The PDK used here is IHP SG13G2 with a modified .lib file: the timing, capacitance and power values were changed, while the .lef, .gds and wire RC files are unchanged. All results below are for the modified .lib, and differ from what the original PDK gives.

<file path="src/rtl/pkt_split_pkg.sv">
// Shared types and sizing helpers for the header/payload splitter.
package pkt_split_pkg;

  typedef enum logic [1:0] {HDR, PLD, DROP} state_t;

  localparam int TRUNC_CNT_W = 16;
  localparam int DEF_SEQ_W   = 8;

  // Layout of the metadata word at its default width; the top packs the same fields generically.
  typedef struct packed {
    logic                 has_payload;
    logic [DEF_SEQ_W-1:0] seq;
  } meta_t;

  function automatic int beat_cnt_w(input int max_beats);
    return $clog2(max_beats + 1);
  endfunction

endpackage

</file>
<file path="src/rtl/axis_out_slice.sv">
// One-entry AXI-Stream output register slice with an optional sideband user field.
module axis_out_slice #(
  parameter int DATA_W = 512,
  parameter int KEEP_W = 64,
  parameter int USER_W = 1
) (
  input  logic              clk,
  input  logic              rst,
  input  logic              load,
  input  logic [DATA_W-1:0] in_data,
  input  logic [KEEP_W-1:0] in_keep,
  input  logic              in_last,
  input  logic [USER_W-1:0] in_user,
  output logic [DATA_W-1:0] out_data,
  output logic [KEEP_W-1:0] out_keep,
  output logic              out_last,
  output logic [USER_W-1:0] out_user,
  output logic              out_valid,
  input  logic              out_ready,
  output logic              slot_free
);

  // The parent only asserts load when slot_free is high, so a held beat is never overwritten.
  assign slot_free = !out_valid || out_ready;

  always_ff @(posedge clk or posedge rst) begin
    if (rst) begin
      out_valid <= 1'b0;
      out_data  <= '0;
      out_keep  <= '0;
      out_last  <= 1'b0;
      out_user  <= '0;
    end else if (load) begin
      out_valid <= 1'b1;
      out_data  <= in_data;
      out_keep  <= in_keep;
      out_last  <= in_last;
      out_user  <= in_user;
    end else if (out_ready) begin
      out_valid <= 1'b0;
    end
  end

endmodule

</file>
<file path="src/rtl/pkt_hdr_split.sv">
// Splits each packet into a single-beat header (with {has_payload, seq} metadata)
// and a payload stream, truncating payloads longer than MAX_PLD_BEATS.
module pkt_hdr_split
  import pkt_split_pkg::*;
#(
  parameter int TDATA_NUM_BYTES      = 64,
  parameter int USER_META_DATA_WIDTH = 9,
  parameter int MAX_PLD_BEATS        = 143
) (
  input  logic                              clk,
  input  logic                              rst,
  input  logic [TDATA_NUM_BYTES*8-1:0]      s_axis_if_tx_tdata,
  input  logic [TDATA_NUM_BYTES-1:0]        s_axis_if_tx_tkeep,
  input  logic                              s_axis_if_tx_tvalid,
  input  logic                              s_axis_if_tx_tlast,
  output logic                              s_axis_if_tx_tready,
  output logic [TDATA_NUM_BYTES*8-1:0]      m_axis_hdr_tdata,
  output logic [TDATA_NUM_BYTES-1:0]        m_axis_hdr_tkeep,
  output logic                              m_axis_hdr_tvalid,
  output logic                              m_axis_hdr_tlast,
  input  logic                              m_axis_hdr_tready,
  output logic [USER_META_DATA_WIDTH-1:0]   user_metadata_out,
  output logic                              user_metadata_out_valid,
  output logic [TDATA_NUM_BYTES*8-1:0]      m_axis_pld_tdata,
  output logic [TDATA_NUM_BYTES-1:0]        m_axis_pld_tkeep,
  output logic                              m_axis_pld_tvalid,
  output logic                              m_axis_pld_tlast,
  input  logic                              m_axis_pld_tready,
  output logic [TRUNC_CNT_W-1:0]            trunc_cnt
);

  localparam int DATA_W     = TDATA_NUM_BYTES * 8;
  localparam int SEQ_W      = USER_META_DATA_WIDTH - 1;
  localparam int BEAT_CNT_W = beat_cnt_w(MAX_PLD_BEATS);

  state_t                  state;
  logic [SEQ_W-1:0]        seq;
  logic [BEAT_CNT_W-1:0]   beat_cnt;
  logic [BEAT_CNT_W-1:0]   beat_cnt_inc;
  logic                    at_max;
  logic                    hdr_free;
  logic                    pld_free;
  logic                    accept;
  logic                    hdr_load;
  logic                    pld_load;
  logic                    pld_last_in;
  logic                    pld_user_unused;

  always_comb begin
    s_axis_if_tx_tready = 1'b1;
    case (state)
      HDR:     s_axis_if_tx_tready = hdr_free;
      PLD:     s_axis_if_tx_tready = pld_free;
      default: s_axis_if_tx_tready = 1'b1;
    endcase
  end

  assign accept       = s_axis_if_tx_tvalid && s_axis_if_tx_tready;
  assign hdr_load     = accept && (state == HDR);
  assign pld_load     = accept && (state == PLD);
  assign beat_cnt_inc = beat_cnt + BEAT_CNT_W'(1);
  // A beat that carries tlast at the limit ends the packet normally; only a non-last beat truncates.
  assign at_max       = (beat_cnt_inc == BEAT_CNT_W'(MAX_PLD_BEATS));
  assign pld_last_in  = s_axis_if_tx_tlast || at_max;

  always_ff @(posedge clk or posedge rst) begin
    if (rst) begin
      state     <= HDR;
      seq       <= '0;
      beat_cnt  <= '0;
      trunc_cnt <= '0;
    end else if (accept) begin
      case (state)
        HDR: begin
          seq <= seq + SEQ_W'(1);
          if (!s_axis_if_tx_tlast) begin
            beat_cnt <= '0;
            state    <= PLD;
          end
        end
        PLD: begin
          beat_cnt <= beat_cnt_inc;
          if (s_axis_if_tx_tlast) begin
            state <= HDR;
          end else if (at_max) begin
            state <= DROP;
            if (trunc_cnt != '1) trunc_cnt <= trunc_cnt + TRUNC_CNT_W'(1);
          end
        end
        DROP: begin
          if (s_axis_if_tx_tlast) state <= HDR;
        end
        default: state <= HDR;
      endcase
    end
  end

  axis_out_slice #(
    .DATA_W (DATA_W),
    .KEEP_W (TDATA_NUM_BYTES),
    .USER_W (USER_META_DATA_WIDTH)
  ) u_hdr_slice (
    .clk       (clk),
    .rst       (rst),
    .load      (hdr_load),
    .in_data   (s_axis_if_tx_tdata),
    .in_keep   (s_axis_if_tx_tkeep),
    .in_last   (1'b1),
    .in_user   ({~s_axis_if_tx_tlast, seq}),
    .out_data  (m_axis_hdr_tdata),
    .out_keep  (m_axis_hdr_tkeep),
    .out_last  (m_axis_hdr_tlast),
    .out_user  (user_metadata_out),
    .out_valid (m_axis_hdr_tvalid),
    .out_ready (m_axis_hdr_tready),
    .slot_free (hdr_free)
  );

  axis_out_slice #(
    .DATA_W (DATA_W),
    .KEEP_W (TDATA_NUM_BYTES),
    .USER_W (1)
  ) u_pld_slice (
    .clk       (clk),
    .rst       (rst),
    .load      (pld_load),
    .in_data   (s_axis_if_tx_tdata),
    .in_keep   (s_axis_if_tx_tkeep),
    .in_last   (pld_last_in),
    .in_user   (1'b0),
    .out_data  (m_axis_pld_tdata),
    .out_keep  (m_axis_pld_tkeep),
    .out_last  (m_axis_pld_tlast),
    .out_user  (pld_user_unused),
    .out_valid (m_axis_pld_tvalid),
    .out_ready (m_axis_pld_tready),
    .slot_free (pld_free)
  );

  assign user_metadata_out_valid = m_axis_hdr_tvalid;

endmodule

</file>
<file path="config.mk">
export PLATFORM = ihp-sg13g2
export DESIGN_NAME = pkt_hdr_split
export DESIGN_NICKNAME = d
export VERILOG_FILES = /design/src/rtl/pkt_split_pkg.sv /design/src/rtl/axis_out_slice.sv /design/src/rtl/pkt_hdr_split.sv
export SDC_FILE = /design/constraint.sdc
export NUM_CORES = 2
export LEC_CHECK = 0
export ABC_AREA = 0
export ABC_CLOCK_PERIOD_IN_PS = 52700
export BUFFER_PORTS_ARGS = -buffer_cell sg13g2_buf_2
export CAP_MARGIN = 10
export CORE_ASPECT_RATIO = 1.5
export CORE_MARGIN = 22
export CORE_UTILIZATION = 25
export DETAILED_ROUTE_END_ITERATION = 16
export LIB_FILES = /design/modified/sg13g2_stdcell_typ_1p20V_25C.lib
export MAX_ROUTING_LAYER = Metal4
export SLEW_MARGIN = 20
export SYNTH_ARGS = -nofsm -noshare
export SYNTH_HDL_FRONTEND = slang
export SYNTH_SLANG_ARGS = --single-unit
</file>
<file path="constraint.sdc">
create_clock -name clk -period 52.7 [get_ports clk]
set_clock_uncertainty 0.15 [all_clocks]
set_input_delay 5.27 -clock clk [delete_from_list [all_inputs] [get_ports clk]]
set_output_delay 5.27 -clock clk [all_outputs]
set_load 0.01 [all_outputs]
</file>
<file path="ihp-sg13g2_excerpts/config.mk">
# From ihp-sg13g2/config.mk (excerpt)
# A value set with ?= is a default, which the design's own settings replace.
export DONT_USE_CELLS += \
sg13g2_lgcp_1 \
sg13g2_sighold \
sg13g2_slgcp_1 \
sg13g2_dfrbp_2
export IO_PLACER_V ?= Metal2
export IO_PLACER_H ?= Metal3
export CORE_MARGIN ?= 17.5
export PLACE_DENSITY ?= 0.65
export MIN_ROUTING_LAYER    ?= Metal2
export MAX_ROUTING_LAYER    ?= Metal5
</file>
<file path="ihp-sg13g2_excerpts/tech.lef">
# From ihp-sg13g2/lef/sg13g2_tech.lef (excerpt)
LAYER Metal2
  TYPE ROUTING ;
  DIRECTION VERTICAL ;
  PITCH 0.48 ;
  WIDTH 0.20 ;
END Metal2
LAYER Metal3
  TYPE ROUTING ;
  DIRECTION HORIZONTAL ;
  PITCH 0.42 ;
  WIDTH 0.20 ;
END Metal3
LAYER Metal4
  TYPE ROUTING ;
  DIRECTION VERTICAL ;
  PITCH 0.48 ;
  WIDTH 0.20 ;
END Metal4
LAYER Metal5
  TYPE ROUTING ;
  DIRECTION HORIZONTAL ;
  PITCH 0.42 ;
  WIDTH 0.20 ;
END Metal5
# From ihp-sg13g2/lef/sg13g2_stdcell.lef (excerpt)
SITE CoreSite
  CLASS CORE ;
  SIZE 0.48 BY 3.78 ;
END CoreSite
</file>
<file path="ihp-sg13g2_excerpts/setRC.tcl">
# From ihp-sg13g2/setRC.tcl (excerpt)
# Resistance in kohm and capacitance in pF, per um of wire. Final timing uses extracted values instead.
set_layer_rc -layer Metal2 -resistance 2.53519E-03 -capacitance 1.69121E-04
set_layer_rc -layer Metal3 -resistance 1.54329E-03 -capacitance 1.82832E-04
set_layer_rc -layer Metal4 -resistance 6.31424E-04 -capacitance 1.66454E-04
set_layer_rc -layer Metal5 -resistance 6.84051E-04 -capacitance 8.57431E-05
set_wire_rc -signal -resistance 2.07259E-03 -capacitance 1.73072E-04
set_wire_rc -clock -resistance 2.48603E-03 -capacitance 1.44812E-04
</file>
<file path="ihp-sg13g2_excerpts/modified/cells.lib">
/* Modified .lib (not the original IHP SG13G2 values) */
/* An excerpt, not the whole library; the values are the modified ones that the flow read. It holds,
   for a selection of cell families, the type with the most instances after synthesis. Some cells of
   the worst setup path after layout are included. Some of that path's arcs have their delay table,
   with only the index points near the path's slews and loads. The other tables are samples, cut to
   their first index points. Other cells, attributes and tables are omitted. */
/* /design/modified/sg13g2_stdcell_typ_1p20V_25C.lib (modified) */
library (sg13g2_stdcell_typ_1p20V_25C) {
  delay_model : table_lookup;
  capacitive_load_unit (1,pf);
  leakage_power_unit : "1pW";
  time_unit : "1ns";
  voltage_unit : "1V";
  nom_voltage : 1.2;
  power_lut_template (POWER_7x7ds1) {
    variable_1 : input_transition_time;
    variable_2 : total_output_net_capacitance;
  }
  lu_table_template (TIMING_DELAY_7x7ds1) {
    variable_1 : input_net_transition;
    variable_2 : total_output_net_capacitance;
  }
  power_lut_template (passive_POWER_7x1ds1) {
    variable_1 : input_transition_time;
  }
  cell (sg13g2_a21oi_1) {
    area : 9.072;
    cell_leakage_power : 143.096;
    pin (Y) {
      direction : "output";
      function : "!((A1*A2)+B1)";
      max_capacitance : 0.3;
      timing () {
        related_pin : "A1";
        timing_sense : negative_unate;
        timing_type : combinational;
        cell_rise (TIMING_DELAY_7x7ds1) {
          index_1 ("0.0186, 0.0966");
          index_2 ("0.001, 0.0234, 0.039");
          values ( \
            "0.059576, 0.226953, 0.341295", \
            "0.0922627, 0.268176, 0.383056" \
          );
        }
      }
    }
    pin (A1) {
      direction : "input";
      capacitance : 0.00334545;
    }
    pin (A2) {
      direction : "input";
      capacitance : 0.00338493;
    }
    pin (B1) {
      direction : "input";
      capacitance : 0.0031949;
    }
  }
  cell (sg13g2_and2_1) {
    area : 9.072;
    cell_leakage_power : 231.185;
    pin (X) {
      direction : "output";
      function : "(A*B)";
      max_capacitance : 0.3;
      timing () {
        related_pin : "A";
        timing_sense : positive_unate;
        timing_type : combinational;
        cell_rise (TIMING_DELAY_7x7ds1) {
          index_1 ("0.0186, 0.0966");
          index_2 ("0.001, 0.0234, 0.039");
          values ( \
            "0.0702754, 0.143187, 0.189512", \
            "0.104396, 0.17834, 0.224584" \
          );
        }
      }
    }
    pin (A) {
      direction : "input";
      capacitance : 0.00282224;
    }
    pin (B) {
      direction : "input";
      capacitance : 0.00281509;
    }
  }
  cell (sg13g2_buf_1) {
    area : 7.2576;
    cell_leakage_power : 112.523;
    pin (X) {
      direction : "output";
      function : "A";
      max_capacitance : 0.3;
      internal_power () {
        related_pin : "A";
        rise_power (POWER_7x7ds1) {
          index_1 ("0.0186, 0.0966");
          index_2 ("0.001, 0.0234, 0.039");
          values ( \
            "0.00605729, 0.00649189, 0.00648072", \
            "0.00576963, 0.00612586, 0.00620726" \
          );
        }
      }
    }
    pin (A) {
      direction : "input";
      capacitance : 0.00323665;
    }
  }
  cell (sg13g2_buf_2) {
    area : 9.072;
    pin (X) {
      direction : "output";
      function : "A";
      max_capacitance : 0.6;
      timing () {
        related_pin : "A";
        timing_sense : positive_unate;
        timing_type : combinational;
        cell_fall (TIMING_DELAY_7x7ds1) {
          index_1 ("0.0186, 0.0966, 0.174, 0.3294");
          index_2 ("0.001, 0.0468, 0.078");
          values ( \
            "0.0543325, 0.109086, 0.140358", \
            "0.0866225, 0.142533, 0.173881", \
            "0.107852, 0.165457, 0.196942", \
            "0.137802, 0.199642, 0.231075" \
          );
        }
      }
    }
    pin (A) {
      direction : "input";
      capacitance : 0.00374554;
    }
  }
  cell (sg13g2_dfrbpq_1) {
    area : 48.9888;
    cell_leakage_power : 653.46;
    pin (Q) {
      direction : "output";
      function : "IQ";
      max_capacitance : 0.3;
      timing () {
        related_pin : "CLK";
        timing_sense : non_unate;
        timing_type : rising_edge;
        cell_rise (TIMING_DELAY_7x7ds1) {
          index_1 ("0.0186, 0.0966");
          index_2 ("0.001, 0.0234");
          values ( \
            "0.154749, 0.21934", \
            "0.191944, 0.257105" \
          );
        }
      }
    }
    pin (CLK) {
      direction : "input";
      capacitance : 0.00274198;
      internal_power () {
        rise_power (passive_POWER_7x1ds1) {
          index_1 ("0.0186, 0.0966, 0.174");
          values ( \
            "0.0134771, 0.0130058, 0.013038" \
          );
        }
      }
    }
    pin (D) {
      direction : "input";
      capacitance : 0.00140542;
    }
    pin (RESET_B) {
      direction : "input";
      capacitance : 0.00503579;
    }
    ff (IQ,IQN) {
      clear : "RESET_B'";
      clocked_on : "CLK";
      next_state : "D";
    }
  }
  cell (sg13g2_inv_1) {
    area : 5.4432;
    cell_leakage_power : 58.593;
    pin (Y) {
      direction : "output";
      function : "!(A)";
      max_capacitance : 0.3;
      timing () {
        related_pin : "A";
        timing_sense : negative_unate;
        timing_type : combinational;
        cell_rise (TIMING_DELAY_7x7ds1) {
          index_1 ("0.0186, 0.0966, 0.174");
          index_2 ("0.001, 0.0234, 0.039");
          values ( \
            "0.0150122, 0.0619747, 0.09354", \
            "0.0290784, 0.0929867, 0.12581", \
            "0.0361053, 0.117552, 0.154203" \
          );
        }
      }
    }
    pin (A) {
      direction : "input";
      capacitance : 0.00418648;
    }
  }
  cell (sg13g2_mux2_1) {
    area : 18.144;
    cell_leakage_power : 285.753;
    pin (X) {
      direction : "output";
      function : "(!S*A0)+(S*A1)";
      max_capacitance : 0.3;
      timing () {
        related_pin : "A0";
        timing_sense : positive_unate;
        timing_type : combinational;
        cell_fall (TIMING_DELAY_7x7ds1) {
          index_1 ("0.174, 0.3294");
          index_2 ("0.001, 0.0234");
          values ( \
            "0.125231, 0.189018", \
            "0.154518, 0.22255" \
          );
        }
      }
      internal_power () {
        related_pin : "S";
        rise_power (POWER_7x7ds1) {
          index_1 ("0.0186, 0.0966");
          index_2 ("0.001, 0.0234");
          values ( \
            "0.0112552, 0.0117271", \
            "0.0111419, 0.0115899" \
          );
        }
      }
    }
    pin (A0) {
      direction : "input";
      capacitance : 0.00361472;
    }
    pin (A1) {
      direction : "input";
      capacitance : 0.00374999;
    }
    pin (S) {
      direction : "input";
      capacitance : 0.0065654;
    }
  }
  cell (sg13g2_nand2_1) {
    area : 7.2576;
    cell_leakage_power : 88.5577;
    pin (Y) {
      direction : "output";
      function : "!(A*B)";
      max_capacitance : 0.3;
    }
    pin (A) {
      direction : "input";
      capacitance : 0.00328996;
    }
    pin (B) {
      direction : "input";
      capacitance : 0.00339506;
    }
  }
  cell (sg13g2_nand2b_1) {
    area : 9.072;
    pin (Y) {
      direction : "output";
      function : "!(!A_N*B)";
      max_capacitance : 0.3;
      timing () {
        related_pin : "A_N";
        timing_sense : positive_unate;
        timing_type : combinational;
        cell_fall (TIMING_DELAY_7x7ds1) {
          index_1 ("0.0186, 0.0966, 0.174");
          index_2 ("0.0234, 0.039, 0.0648");
          values ( \
            "0.209466, 0.29405, 0.433673", \
            "0.252763, 0.33755, 0.477333", \
            "0.279531, 0.364321, 0.504171" \
          );
        }
      }
    }
    pin (A_N) {
      direction : "input";
      capacitance : 0.00255609;
    }
    pin (B) {
      direction : "input";
      capacitance : 0.00344892;
    }
  }
  cell (sg13g2_nor2_1) {
    area : 7.2576;
    cell_leakage_power : 115.264;
    pin (Y) {
      direction : "output";
      function : "!(A+B)";
      max_capacitance : 0.3;
      timing () {
        related_pin : "A";
        timing_sense : negative_unate;
        timing_type : combinational;
        cell_rise (TIMING_DELAY_7x7ds1) {
          index_1 ("0.0186, 0.0966, 0.174");
          index_2 ("0.001, 0.0234, 0.039");
          values ( \
            "0.0566297, 0.233438, 0.35464", \
            "0.0885743, 0.275454, 0.397063", \
            "0.105932, 0.312115, 0.435275" \
          );
        }
      }
    }
    pin (A) {
      direction : "input";
      capacitance : 0.00456102;
    }
    pin (B) {
      direction : "input";
      capacitance : 0.00437859;
    }
  }
  cell (sg13g2_o21ai_1) {
    area : 9.072;
    cell_leakage_power : 187.427;
    pin (Y) {
      direction : "output";
      function : "!((A1+A2)*B1)";
      max_capacitance : 0.3;
      timing () {
        related_pin : "A1";
        timing_sense : negative_unate;
        timing_type : combinational;
        cell_rise (TIMING_DELAY_7x7ds1) {
          index_1 ("0.0186, 0.0966");
          index_2 ("0.001, 0.0234");
          values ( \
            "0.0661731, 0.221391", \
            "0.0943948, 0.253472" \
          );
        }
      }
    }
    pin (A1) {
      direction : "input";
      capacitance : 0.00445045;
    }
    pin (A2) {
      direction : "input";
      capacitance : 0.00440959;
    }
    pin (B1) {
      direction : "input";
      capacitance : 0.00423671;
    }
  }
  cell (sg13g2_or2_1) {
    area : 9.072;
    pin (X) {
      direction : "output";
      function : "(A+B)";
      max_capacitance : 0.3;
      timing () {
        related_pin : "B";
        timing_sense : positive_unate;
        timing_type : combinational;
        cell_fall (TIMING_DELAY_7x7ds1) {
          index_1 ("0.0186, 0.0966");
          index_2 ("0.0234, 0.039");
          values ( \
            "0.190002, 0.23518", \
            "0.231362, 0.276951" \
          );
        }
      }
    }
    pin (A) {
      direction : "input";
      capacitance : 0.00274031;
    }
    pin (B) {
      direction : "input";
      capacitance : 0.0025498;
    }
  }
  cell (sg13g2_or3_2) {
    area : 14.5152;
    cell_leakage_power : 187.424;
    pin (X) {
      direction : "output";
      function : "(A+B+C)";
      max_capacitance : 0.6;
    }
    pin (A) {
      direction : "input";
      capacitance : 0.00287012;
    }
    pin (B) {
      direction : "input";
      capacitance : 0.00279891;
    }
    pin (C) {
      direction : "input";
      capacitance : 0.00266035;
    }
  }
  cell (sg13g2_xnor2_1) {
    area : 14.5152;
    cell_leakage_power : 264.883;
    pin (Y) {
      direction : "output";
      function : "!(A^B)";
      max_capacitance : 0.3;
      timing () {
        related_pin : "A";
        timing_sense : non_unate;
        timing_type : combinational;
        cell_rise (TIMING_DELAY_7x7ds1) {
          index_1 ("0.0186, 0.0966");
          index_2 ("0.001, 0.0234");
          values ( \
            "0.0707149, 0.24234", \
            "0.106519, 0.284158" \
          );
        }
      }
    }
    pin (A) {
      direction : "input";
      capacitance : 0.00736454;
    }
    pin (B) {
      direction : "input";
      capacitance : 0.00666569;
    }
  }
}
</file>
Results with the modified .lib:
== Cells and area after synthesis, for the excerpt's cell types ==
{| class="wikitable"
|+ Cells by type
! library cell !! count !! total area (sq um)
|-
| dfrbpq_1 || 1199 || 58737.6
|-
| mux2_1 || 1163 || 21101.5
|-
| buf_1 || 138 || 1001.5
|-
| xnor2_1 || 15 || 217.7
|-
| inv_1 || 13 || 70.8
|-
| nor2_1 || 12 || 87.1
|-
| nand2_1 || 11 || 79.8
|-
| a21oi_1 || 8 || 72.6
|-
| buf_2 || 7 || 63.5
|-
| and2_1 || 6 || 54.4
|-
| nand2b_1 || 6 || 54.4
|-
| o21ai_1 || 5 || 45.4
|-
| or3_2 || 1 || 14.5
|-
| or2_1 || 1 || 9.1
|-
| other types (17) || 59 || 703.9
|-
| all cells || 2644 || 82313.8
|}

== Cell delays on the worst setup path of the routed design ==
Extracted parasitics: loads include the wires, and delays are computed at the effective capacitance, not at the whole load.

* Path kind: in2out
* Input arrival: 5.2700 ns

{| class="wikitable"
|+ Arcs
! library cell !! arc !! transitions !! input wire delay (ns) !! input slew (ns) !! load (pF) !! cell delay (ns) !! output arrival (ns)
|-
| buf_2 || A -> X || fall -> fall || 0.0001 || 0.0002 || 0.0526 || 0.1050 || 5.3751
|-
| nand2b_1 || A_N -> Y || fall -> fall || 0.0041 || 0.0800 || 0.0246 || 0.2494 || 5.6286
|-
| mux2_1 || A0 -> X || fall -> fall || 0.0005 || 0.2350 || 0.0085 || 0.1587 || 5.7878
|-
| or2_1 || B -> X || fall -> fall || 0.0001 || 0.0456 || 0.0281 || 0.2172 || 6.0052
|-
| buf_2 || A -> X || fall -> fall || 0.0014 || 0.1247 || 0.0164 || 0.1132 || 6.1198
|}

* Arrival time: 6.1202 ns
* Data required time: 47.2800 ns
* Slack: 41.1598 ns

Results with the modified .lib:
==> out/results.md <==
| Stage | Result | Value |
|---|---|---|
| status | Outcome | finished with violations |
| clock tree | TritonCTS clock tree | built |
| routing | Vias per inst | 6.541 |
| floorplan | Die height | 746.8 um |
| power and ir drop | Leakage power summed over all cells | 13,340 nW |
| yosys | Flip-flop and latch count after synthesis | 1,199 |
| routing | Number of design rule violations left after detail routing | 0 |
| place | Gpl congestion | 0.9932 |
| worst setup path | Arrival time at the worst endpoint | 6.12 ns |
| timing | Pins over their fanout limit | 1 |
| worst setup path | Startpoint kind of the worst setup timing path | primary input |
| layout | Final Net Count | 5,437 |
| worst setup path | Maximum fanout along the worst path | 4 |
| yosys | Sequential fraction of the synthesis area | 0.7136 |
| layout | Final Core Density | 0.3354 |
| layout | Most frequent cells in the layout | buf_2, dfrbpq_1, mux2_1, buf_1, buf_16 |
| clock tree | Maximum root-to-sink buffer count | 4 |
| timing | Post-layout minimum cycle time | 11.54 ns |
| grt | Initial antenna violation count | 87 |
| routing | Metal3 routed WL | 157,200 um |
| floorplan | Number of tap instances | 0 |
| clock tree | Clock root cell | buf_16 |
| layout | Area growth, synth to finish | 33.37% |
| yosys | Post-synthesis instance area | 82,310 um2 |
| routing | Detailed Routing Iterations Pass 1 | 4 |
| floorplan | Core Region | 327,300 um2 |
| floorplan | DIE WIDTH | 512.5 um |
| timing | Final Hold Vio Count | 0 |
| routing | Via count | 32,080 |
| clock tree | TritonCTS Buffers | 199 |
| clock tree | Number of hold-repair buffers added at the cts stage | 0 |
| yosys | Post-Synthesis Cells | 2,644 |
| worst hold path | Hold Path Origin | u_pld_slice.out_data[239]$_DFFE_PP0P_ |
| timing | Setup-violating endpoint count in the final report | 0 |
| routing | Antenna-violating nets left | 0 |
| floorplan | Initial Utilization | 0.2515 |
| place | DP HPWL | 290,500 um |
| worst setup path | Category of the worst setup path capture point | output pin |
| power and ir drop | Pwr/cell area | 40.40 nW/um2 |
| yosys | Net count after synthesis | 3,226 |
| timing | Maximum clock frequency | 86.65 MHz |
| timing | Final Cycle Share | 0.2190 |
| layout | Fraction of final layout cells with drive strength greater than 1 | 0.4071 |
| clock tree | PostCTS Resize Cnt | 0 |
| worst setup path | Worst setup path category | in -> out |
| worst setup path | Data required time at the worst endpoint | 47.28 ns |
| power and ir drop | Peak supply drop | 0.6359 mV |
| yosys | Warning count from the yosys run | 1 |
| timing | Number of pins exceeding their max-slew limit in the final report | 0 |
| clock tree | Clock transition at the registers of the reported paths | 0.02 ns |
| yosys | Mean Syn Cell Area | 31.13 um2 |
| grt | First-pass GRT wire length | 419,400 um |
| routing | Metal2 wire length | 161,200 um |
| routing | Drt wl/cell | 67.48 um |
| worst setup path | Crit Reg-Reg Startpoint | u_pld_slice.out_valid$_DFFE_PP0P_ |
| routing | Total length of routed wires | 330,900 um |
| worst hold path | Min-delay worst type | reg -> reg |
| grt | Final global-route overflow total | 0 |
| clock tree | Setup Fix Bufs, Post-CTS | 0 |
| clock tree | Latest clock arrival within the worst-skew pair | 0.42 ns |
| layout | Commonest non-fill, non-tap cell in the layout | buf_2 |
| timing | Relative max-transition margin | 0.6890 |
| timing | RSZ-0062 raised after global routing | false |
| routing | Wire length on Metal4 | 12,550 um |
| job | Max-cap violations | 0 |
| status | Violated checks | max-fanout violations |
| timing | Worst Tran Pin Value | 0.7799 ns |
| grt | Number of global-route vias before repair | 34,320 |
| floorplan | Cell row count | 185 |
| clock tree | Clock H-tree levels | 5 |
| grt | Maximum number of pins on one net before global-route repair | 17 |
| grt | Total track usage | 0.1487 |
| timing | Setup TNS Final | 0 ns |
| yosys | Synth cell types | 31 |
| floorplan | Io pins | 1,765 |
| routing | DRT iter0 DRCs | 2,121 |
| place | Number of I/O port buffers | 1,764 |
| floorplan | Die Outline Area | 382,700 um2 |
| worst setup path | Startpoint of the worst setup timing path | m_axis_hdr_tready |
| clock tree | TritonCTS Sinks | 1,199 |
-- kinds of logic (layout without fill, tap and decap cells) --
group                  count (synthesis)  in the layout  share of synthesized area
AND/OR/NAND/NOR                       80             80                   0.009566
XOR/XNOR                              22             22                   0.003879
buffers and inverters                160           2380                    0.01415
multiplexers                        1163           1163                     0.2564
flip-flops                          1199           1199                     0.7136
other                                  0             40                          0
AO/OA/AOI/OAI                         20             20                   0.002468
-- state kept, by name, summed over array words and instances, names as in the netlist, 2 cells and up --
signal,cells
beat_cnt,8
u_hdr_slice.out_keep,64
state,2
u_hdr_slice.out_user,9
seq,8
u_pld_slice.out_keep,64
u_hdr_slice.out_data,512
trunc_cnt,16
u_pld_slice.out_data,512
-- layer usage --
layer | GRT usage | vias up | part of all wire
Metal5 | - | - | 0
Metal1 | - | 14850 | -
Metal2 | 0.2484 | 16350 | 0.49
Metal4 | 0.007826 | 0 | 0.038
Metal3 | 0.1817 | 879 | 0.48
-- power breakdown --
group / switching (mW) / internal [mW]
combinational: 0.511 / 0.554
sequential: 0.199 / 2.21
clock: 0.330 / 0.613
total: 1.04 / 3.38
-- area by class of cell --
| class | count | area (um2) |
|---|---|---|
| flip-flops and latches | 1199 | 58740 |
| repair buffers | 2157 | 18860 |
| diodes | 40 | 217.7 |
| multi-input cells | 1285 | 22410 |
| fillers | 20140 | 217500 |
| clock buffers | 210 | 9488 |
| inverters | 13 | 70.76 |
-- metrics by stage --
stage | worst slack [ns] | cell area [um2] | hold slack (ns) | total power, mW | cells
3_5_place_dp | 41.16 | 100100 | 0.1422 | 3.482 | 4654
3_3_place_gp | 41.16 | 100100 | 0.1415 | 3.470 | 4654
6_report | 41.16 | 109800 | 0.1465 | 4.435 | 4904
5_1_grt | 41.11 | 109800 | 0.1523 | 4.543 | 4901
4_1_cts | 41.16 | 109600 | 0.1494 | 4.424 | 4864
2_1_floorplan | 32.59 | 82310 | 0.1370 | 2.938 | 2644
-- synth_stat cells --
library cell / n / area [um2]
nand2b_1: 6 / 54.43
nor4_2: 2 / 43.55
nor2b_1: 3 / 27.22
nand3b_1: 2 / 25.40
or3_2: 1 / 14.52
a22oi_1: 2 / 21.70
inv_1: 13 / 70.76
nor3_1: 6 / 54.43
a21o_1: 5 / 63.50
nand4_1: 9 / 97.98
and3_1: 3 / 38.10
or2_1: 1 / 9.072
nor2_2: 1 / 10.89
nor3_2: 1 / 16.33
mux2_1: 1163 / 21100
dfrbpq_1: 1199 / 58740
buf_2: 7 / 63.50
nor2b_2: 1 / 12.70
buf_4: 2 / 29.03
xnor2_1: 15 / 217.7
o21ai_1: 5 / 45.36
nor4_1: 4 / 43.55
xor2_1: 7 / 101.6
or2_2: 1 / 10.89
a21oi_1: 8 / 72.58
nor2_1: 12 / 87.09
and2_1: 6 / 54.43
and4_1: 3 / 43.55
nand2_1: 11 / 79.83
buf_1: 138 / 1002
nand3_1: 7 / 63.50
-- critical path: stages --
cell and delay [ns]:
buf_2 0.11, nand2b_1 0.25, mux2_1 0.16, or2_1 0.22, buf_2 0.11
-- worst paths after layout --
check	cells past startpoint	slack, ns	end
setup / recovery	5	41.16	s_axis_if_tx_tready
hold / removal	1	0.15	u_pld_slice.out_data[239]$_DFFE_PP0P_
setup reg to reg	13	48.68	u_pld_slice.out_data[220]$_DFFE_PP0P_
hold reg to reg	1	0.15	u_pld_slice.out_data[239]$_DFFE_PP0P_
max in group asynchronous	13	45.12	beat_cnt[3]$_DFFE_PP0P_
min in group asynchronous	2	5.02	u_pld_slice.out_data[53]$_DFFE_PP0P_
Power figures use the tool's default switching activity.
